File: src/rtl/pkg_sha3.sv
// Shared SHA3 constants and types for the message padder and its lane generator.
// The rate geometry defaults to SHA3-256: 17 lanes of 64 bits per absorb block.
package pkg_sha3;

    localparam int SHA3_RATE_LINES = 17;
    localparam int SHA3_LINE_W     = $clog2(SHA3_RATE_LINES);

    localparam logic [7:0] SHA3_DOMAIN_SHA3  = 8'h06;
    localparam logic [7:0] SHA3_DOMAIN_SHAKE = 8'h1F;
    localparam logic [7:0] SHA3_PAD_FINAL    = 8'h80;

    typedef enum logic [1:0] {ST_DATA, ST_PAD, ST_FILL} ssPad_t;

    // Selects which kind of lane the generator builds.
    typedef enum logic [1:0] {LANE_DATA, LANE_PAD, LANE_FILL} lane_mode_t;

    // Keeps bytes [nbytes-1:0] of a lane and clears the rest.
    function automatic logic [63:0] byte_keep_mask(input logic [3:0] nbytes);
        logic [63:0] mask;
        for (int i = 0; i < 8; i++) begin
            mask[8*i +: 8] = (i < int'(nbytes)) ? 8'hFF : 8'h00;
        end
        return mask;
    endfunction

endpackage

File: src/rtl/sha3_pad_lane_gen.sv
// Combinational builder of one padded lane from a message word, byte count, block line and mode.
// msg_end marks the lane that closes the final block; full_tail marks a last word with no room for padding.
module sha3_pad_lane_gen
    import pkg_sha3::*;
#(
    parameter int         RATE_LINES  = SHA3_RATE_LINES,
    parameter logic [7:0] DOMAIN_BYTE = SHA3_DOMAIN_SHA3,
    localparam int        LINE_W      = $clog2(RATE_LINES)
) (
    input  logic [63:0]       data,
    input  logic [3:0]        nbytes,
    input  logic              last,
    input  logic [LINE_W-1:0] line,
    input  logic [1:0]        mode,
    output logic [63:0]       lane,
    output logic              full_tail,
    output logic              msg_end
);

    localparam logic [LINE_W-1:0] LINE_MAX = LINE_W'(RATE_LINES - 1);

    lane_mode_t  mode_e;
    logic [3:0]  nb_eff;
    logic        end_line;

    assign mode_e   = lane_mode_t'(mode);
    assign nb_eff   = (nbytes > 4'd8) ? 4'd8 : nbytes;
    assign end_line = (line == LINE_MAX);

    // NOTE: every output gets a default before the case so no path can infer a latch.
    always_comb begin
        lane      = '0;
        full_tail = 1'b0;
        msg_end   = 1'b0;
        unique case (mode_e)
            LANE_DATA: begin
                if (!last) begin
                    lane = data;
                end else begin
                    lane = data & byte_keep_mask(nb_eff);
                    if (nb_eff == 4'd8) begin
                        full_tail = 1'b1;
                    end else begin
                        lane[{nb_eff[2:0], 3'b000} +: 8] = lane[{nb_eff[2:0], 3'b000} +: 8] | DOMAIN_BYTE;
                        if (end_line) begin
                            lane[63:56] = lane[63:56] | SHA3_PAD_FINAL;
                            msg_end     = 1'b1;
                        end
                    end
                end
            end
            LANE_PAD: begin
                // A whole-word tail ending on the second-to-last line puts both pad bits in this lane.
                lane = {56'h0, DOMAIN_BYTE};
                if (end_line) begin
                    lane[63:56] = SHA3_PAD_FINAL;
                    msg_end     = 1'b1;
                end
            end
            LANE_FILL: begin
                if (end_line) begin
                    lane    = {SHA3_PAD_FINAL, 56'h0};
                    msg_end = 1'b1;
                end
            end
            default: lane = '0;
        endcase
    end

endmodule

File: src/rtl/sha3_msg_padder.sv
// Turns a 64-bit message word stream into pad10*1-padded rate blocks, one lane per output handshake.
// A single registered output slot gives one cycle of latency and holds its lane while stalled.
module sha3_msg_padder
    import pkg_sha3::*;
#(
    parameter int         RATE_LINES  = SHA3_RATE_LINES,
    parameter logic [7:0] DOMAIN_BYTE = SHA3_DOMAIN_SHA3
) (
    input  logic        clk,
    input  logic        rst,
    input  logic        in_valid,
    output logic        in_ready,
    input  logic [63:0] in_data,
    input  logic        in_last,
    input  logic [3:0]  in_nbytes,
    output logic        out_valid,
    input  logic        out_ready,
    output logic [63:0] out_data,
    output logic        out_block_last,
    output logic        out_msg_last
);

    localparam int                LINE_W   = $clog2(RATE_LINES);
    localparam logic [LINE_W-1:0] LINE_MAX = LINE_W'(RATE_LINES - 1);

    ssPad_t            state;
    logic [LINE_W-1:0] line_cnt;
    logic              out_ok;
    logic              load;
    lane_mode_t        lane_mode;
    logic [63:0]       lane;
    logic              full_tail;
    logic              msg_end;

    assign out_ok   = !out_valid || out_ready;
    assign in_ready = !rst && (state == ST_DATA) && out_ok;
    // Padding lanes are generated internally, so only data lanes wait for the upstream word.
    assign load     = out_ok && ((state != ST_DATA) || in_valid);

    always_comb begin
        unique case (state)
            ST_PAD:  lane_mode = LANE_PAD;
            ST_FILL: lane_mode = LANE_FILL;
            default: lane_mode = LANE_DATA;
        endcase
    end

    sha3_pad_lane_gen #(
        .RATE_LINES  (RATE_LINES),
        .DOMAIN_BYTE (DOMAIN_BYTE)
    ) u_lane_gen (
        .data      (in_data),
        .nbytes    (in_nbytes),
        .last      (in_last),
        .line      (line_cnt),
        .mode      (lane_mode),
        .lane      (lane),
        .full_tail (full_tail),
        .msg_end   (msg_end)
    );

    // NOTE: sequential state uses non-blocking assignments so every register samples pre-edge values.
    always_ff @(posedge clk) begin
        if (rst) begin
            state          <= ST_DATA;
            line_cnt       <= '0;
            out_valid      <= 1'b0;
            out_data       <= '0;
            out_block_last <= 1'b0;
            out_msg_last   <= 1'b0;
        end else if (out_ok) begin
            out_valid <= load;
            if (load) begin
                out_data       <= lane;
                out_block_last <= (line_cnt == LINE_MAX);
                out_msg_last   <= msg_end;
                line_cnt       <= (line_cnt == LINE_MAX) ? '0 : line_cnt + LINE_W'(1);
                unique case (state)
                    ST_DATA: begin
                        if (in_last) begin
                            if (full_tail)    state <= ST_PAD;
                            else if (!msg_end) state <= ST_FILL;
                        end
                    end
                    ST_PAD:  state <= msg_end ? ST_DATA : ST_FILL;
                    ST_FILL: if (msg_end) state <= ST_DATA;
                    default: state <= ST_DATA;
                endcase
            end
        end
    end

endmodule

File: config.mk
export PLATFORM = asap7
export DESIGN_NAME = sha3_msg_padder
export DESIGN_NICKNAME = d
export VERILOG_FILES = /design/src/rtl/pkg_sha3.sv /design/src/rtl/sha3_pad_lane_gen.sv /design/src/rtl/sha3_msg_padder.sv
export SDC_FILE = /design/constraint.sdc
export NUM_CORES = 1
export LEC_CHECK = 0
export ABC_AREA = 1
export BUFFER_PORTS_ARGS = -buffer_cell BUFx2_ASAP7_75t_R
export CORE_MARGIN = 1
export CORE_UTILIZATION = 33
export CORNER = WC
export CTS_CLUSTER_SIZE = 28
export DETAILED_ROUTE_END_ITERATION = 12
export GPL_TIMING_DRIVEN = 0
export MAX_ROUTING_LAYER = M5
export SLEW_MARGIN = 30
export SYNTH_ARGS = -nofsm -noshare
export SYNTH_HDL_FRONTEND = slang
export SYNTH_SLANG_ARGS = --single-unit
File: constraint.sdc
# times in ps, capacitances in fF
create_clock -name clk -period 386 [get_ports clk]
set_input_delay 57.9 -clock clk [delete_from_list [all_inputs] [get_ports clk]]
set_output_delay 57.9 -clock clk [all_outputs]
set_load 1 [all_outputs]
== Word level (Yosys, flattened, before mapping) ==
Cells that the tools add are included.

* Register bits: 74
* Input port bits: 73
* Output and inout port bits: 68
* Logic and storage cells: 74

* Add/subtract/negate cells: 2
* $lt $le $gt $ge: 9
* Equal/unequal tests: 9
* Shift-type cells: 3
* Multiplexer cells: 31
* Bitwise gates (word level): 1
* Reductions and logical operators: 13

{| class="wikitable"
|+ Operator list
! operator !! number
|-
| $mux 64 || 3
|-
| $pmux 64 s3 || 1
|-
| $mux 8 || 10
|-
| $and 64x64->64 || 1
|-
| $bwmux 64 || 1
|-
| $shift 8x8->64 const A || 1
|-
| $shiftx 64x7->8 || 1
|-
| $shiftx 8x8->64 || 1
|-
| $lt 3x4->1 const A || 4
|-
| $mux 2 || 5
|-
| $lt 1x4->1 const A || 2
|-
| $lt 2x4->1 const A || 2
|-
| $neg 6->8 || 1
|-
| $mux 1 || 6
|-
| $pmux 2 s3 || 1
|-
| $add 5x1->5 const B || 1
|-
| $eq 5x5->1 const B || 1
|-
| $mux 5 || 1
|-
| $reduce_and 5->1 || 1
|-
| $eq 2x1->1 const B || 2
|-
| $eq 2x2->1 const B || 2
|-
| $eq 4x4->1 const B || 1
|-
| $gt 4x4->1 const B || 1
|-
| $logic_not 2->1 || 2
|-
| other kinds (11) || 16
|}

== Logic depth before layout (Yosys ltp) ==
* Depth in word-level cells: 12
* Depth in mapped cells: 8

== Hierarchy ==
Synthesis repeated with hierarchy kept, for this count alone.

* Cells, all modules: 502
* Area, all modules: 61.251 um2

{| class="wikitable"
|+ By module, submodules not included
! module !! times used !! cells an instance !! area an instance (um2) !! seq. area each (um2)
|-
| sha3_msg_padder || 1 || 353 || 46.525 || 21.578
|-
| sha3_pad_lane_gen || 1 || 149 || 14.726 || 0.000
|}

== Worst setup path after synthesis ==
No wires, ideal clock.

* Kind: register to register
* From: register state[1]
* To: register out_data[52]
* Library setup time: 28.3 ps
* Arrival time: 341.5 ps
* Required time: 357.7 ps
* Setup slack: 16.2 ps
* Stages on the path, launching flop included: 8
* Path buffers: 2
* Path through: DFFHQNx1 > NAND2x1 > OAI21x1 > NOR2x2 > BUFx6f > BUFx6f > AND3x1 > OA21x2

* Word-level cells in the longest chain between the ends: 4
* Elaborated cells on any way between the ends: 11
* Classes of those cells: 4 x eq/ne; 2 x mux; 5 x reduce/logical

{| class="wikitable"
|+ RTL lines
! what !! line !! source
|-
| start, declared || sha3_msg_padder.sv:26 || <nowiki>ssPad_t state;</nowiki>
|-
| start signal, assigned || sha3_msg_padder.sv:85 || <nowiki>ST_PAD: state <= msg_end ? ST_DATA : ST_FILL;</nowiki>
|-
| $eq 2x2->1, or another cell as far along || sha3_msg_padder.sv:41 || <nowiki>unique case (state)</nowiki>
|-
| $pmux 2 s2 / $logic_or 1x1->1 (equally long branches) || sha3_msg_padder.sv:41, sha3_msg_padder.sv:38 ||
|-
| $eq 2x2->1, or another cell as far along || sha3_pad_lane_gen.sv:35 || <nowiki>unique case (mode_e)</nowiki>
|-
| $pmux 64 s3 / $reduce_and 2->1 (equally long branches) || n/a ||
|-
| end signal, assigned || sha3_msg_padder.sv:74 || <nowiki>out_data <= lane;</nowiki>
|-
| end, declared || sha3_msg_padder.sv:18 || <nowiki>output logic [63:0] out_data,</nowiki>
|}

Several ways; a longest one is shown, not always the timed one.
A chain may end at the register's enable or synchronous reset.

== Final worst setup path ==
* From: register state[1]
* To: register out_data[53]

Same word-level chain as after synthesis.

==> flow_summary_export.csv <==
group,metric,value,unit
global_route,global_route.usage.m2,16.2,%
hold_path,min_to,"out_data[37]",
job,maxCapViolations,0,
placement,gp_congestion,0.573,
placement,portBuffers,138,
worst_setup_path,r2r_cells,7,
cts,clock-sinks,74,
floorplan,num_io_pins,141,
floorplan,start_util,33.4,%
logic_synthesis,synth_nets,555,
sta,drv_slew,0,
finish,antenna_cells,0,
cts,clockBufferDepth,2,
worst_setup_path,endpoint_kind,"flop",
detailed_routing,wl_m3,585,µm
worst_setup_path,cp.required,460,ps
logic_synthesis,syn_area_per_cell,0.117,µm²
floorplan,core-area,169,µm²
sta,final_hold_viol_count,0,
detailed_routing,vias,4413,
global_route,gr-usage-m4,3.05,%
worst_setup_path,critPathLaunchType,"flop",
logic_synthesis,synth_area,56.3,µm²
power_and_ir_drop,powerDensity,6880,mW/mm²
logic_synthesis,ys_warn_count,1,
hold_path,hold_path_class,"input pin to flop",
finish,mostFrequentLayoutCell,"BUFx2",
sta,setup_viol,0,
sta,fin_crit,374,ps
sta,slew_headroom,67.6,%
finish,drive_above_1_share,41.4,%
worst_setup_path,cp_data_arrival_time,447,ps
power_and_ir_drop,leakage,899,nW
finish,most-common-layout-cells,"BUFx2 (168), INVx1 (105), DFFHQNx1 (74), NAND2x1 (50), AOI21x1 (49)",
finish,final_nets,723,
global_route,track_usage,9.58,%
global_route,grt.m3_usage,13.4,%
sta,max_freq,2680,MHz
global_route,grt.overflow.total,0,
floorplan,die_h,15.1,µm
floorplan,row_count,48,
cts,clock_latency,94,ps
sta,setup_slack,12.4,ps
worst_setup_path,cp_max_fo,10,
cts,path_clk_slew,39,ps
logic_synthesis,synth_cells,482,
sta,post-route-period-util,96.8,%
cts,htree_levels,3,
placement,placed_area,69.2,µm²
finish,finalInstanceArea,72.9,µm²
global_route,grt_first_pass_wirelength,2100,µm
logic_synthesis,synth-seq-cells,74,
global_route,grt_pass1_vias,4359,
detailed_routing,wl_m4,97,µm
detailed_routing,wl,1330,µm
floorplan,die_area,227,µm²
power_and_ir_drop,max-vdd-ir-drop,0.00257,V
cts,cts_tree,"done",
placement,dpl.hpwl,1050,µm
hold_path,hp-start,"in_data[37]",
detailed_routing,drt_iter0_markers,70,
hold_path,min_path_cells,4,
detailed_routing,ant_nets,0,
finish,fin_cells,751,
outcome,outcome,"finished clean",
cts,cts_root_buffer,"BUFx4",
floorplan,fp.dieW,15.1,µm
worst_setup_path,r2r_end,"out_data[53]",
finish,areaGrowthSynthToFinish,29.4,%
sta,finClkSkew,7.09,ps
cts,cts_made_buffers,9,
sta,tns,0,ps
global_route,grt_most_used_layer,"M2",
logic_synthesis,ys_types,26,
detailed_routing,wire_per_inst,1.77,µm
placement,dp.cells,716,
logic_synthesis,synth-seq-area-share,38.3,%
sta,worstMarginPinSlew,104,ps
global_route,grt_max_degree,14,
detailed_routing,first_pass_iters,4,
worst_setup_path,crit_type,"flop to flop",
detailed_routing,avgViaCountPerCell,5.88,
worst_setup_path,ff2ff_setup_slack,12,ps
placement,dp_slack,-14.9,ps
detailed_routing,drc,0,
worst_setup_path,reg2reg_from,"state[1]",
detailed_routing,wl_m2,564,µm
## timing repair
item / in CTS / in global routing
setup buffers: 2 / 5
hold buffers: 9 / 3
endpoints found under the hold margin: 9 / 3
gates resized for setup: 2 / 3
setup endpoints to repair: 55 / 35
pin swaps: 0 / 1
## worst max path at each step
| stage | start | endpoint | slack [ps] | cells past startpoint |
|---|---|---|---|---|
| 2_1_floorplan | state[1] | out_data[52] | 16 | 7 |
| 3_3_place_gp | state[1] | out_data[53] | -11 | 7 |
| 3_5_place_dp | state[1] | out_data[54] | -15 | 7 |
| 4_1_cts | state[1] | out_data[53] | 3 | 7 |
| 5_1_grt | state[1] | out_data[2] | -4 | 7 |
| 6_report | state[1] | out_data[53] | 12 | 7 |
## flip-flops by register name, summed over array words and instances (netlist names)
| name | cells |
|---|---|
| state | 2 |
| out_data | 64 |
| out_block_last | 1 |
| out_msg_last | 1 |
| line_cnt | 5 |
| out_valid | 1 |
## power by group
part	internal (mW)	switching (mW)	total, mW
registers	0.203	0.00502	0.208
logic	0.0673	0.0778	0.146
clock network	0.0809	0.0666	0.148
total	0.351	0.149	0.501
## worst max-delay path: stages, from the launching register on
cell and delay, ps:
DFFHQNx1 91, BUFx3 40, XOR2x2 52, NOR2x2 26, BUFx6f 35, BUFx6f 34, AND3x1 40, OA21x2 32
## cell type report
class,count,area (µm²)
Tap cell,96,2.80
Fill cell,922,95.8
Inverter,108,4.78
Multi-Input combinational cell,273,27.5
Timing Repair Buffer,157,11.5
Clock inverter,4,0.321
Clock buffer,12,1.91
Sequential cell,74,21.6
Buffer,27,2.54
## per-layer routing
layer	part of all wire, %	up-vias
M7	0	-
M6	0	0
M5	6.4	0
M4	7.3	91
M3	44	226
M2	42	2259
M1	-	1837
## synthesized netlist by cell type (all sizes together)
cell type  number  share of area, %
NAND2          51               8.0
XOR2            2              0.57
OA211           2              0.41
AO22            1              0.23
OR3            29               4.5
OAI21          17               3.5
AO21            9               1.4
NAND3           3              0.85
AOI21          49                10
OA21           23               4.2
OR2             2              0.31
AND2           36               5.7
AOI22           8               2.1
NOR2           18               3.0
BUF            27               4.4
INV           108               8.4
AND3           17               2.6
AND5            6               1.2
DFFHQN         74                38
## through the flow
step           power [mW]  util (%)  hold slack (ps)
2_1_floorplan       0.317         -             67.4
3_3_place_gp        0.356      41.0             84.8
3_5_place_dp        0.357      41.0             86.1
4_1_cts             0.502      42.8            0.262
5_1_grt             0.520      43.2             2.44
6_report            0.501      43.2             7.87
## kinds of logic after synthesis
group | share of synthesized area (%)
AOI/OAI and AO/OA | 22.0
xor gates and xnor gates | 0.570
buffers and inverters | 12.8
DFF | 38.3
and+or+nand+nor | 26.3
Note: power is estimated with default switching activity, not from simulation.
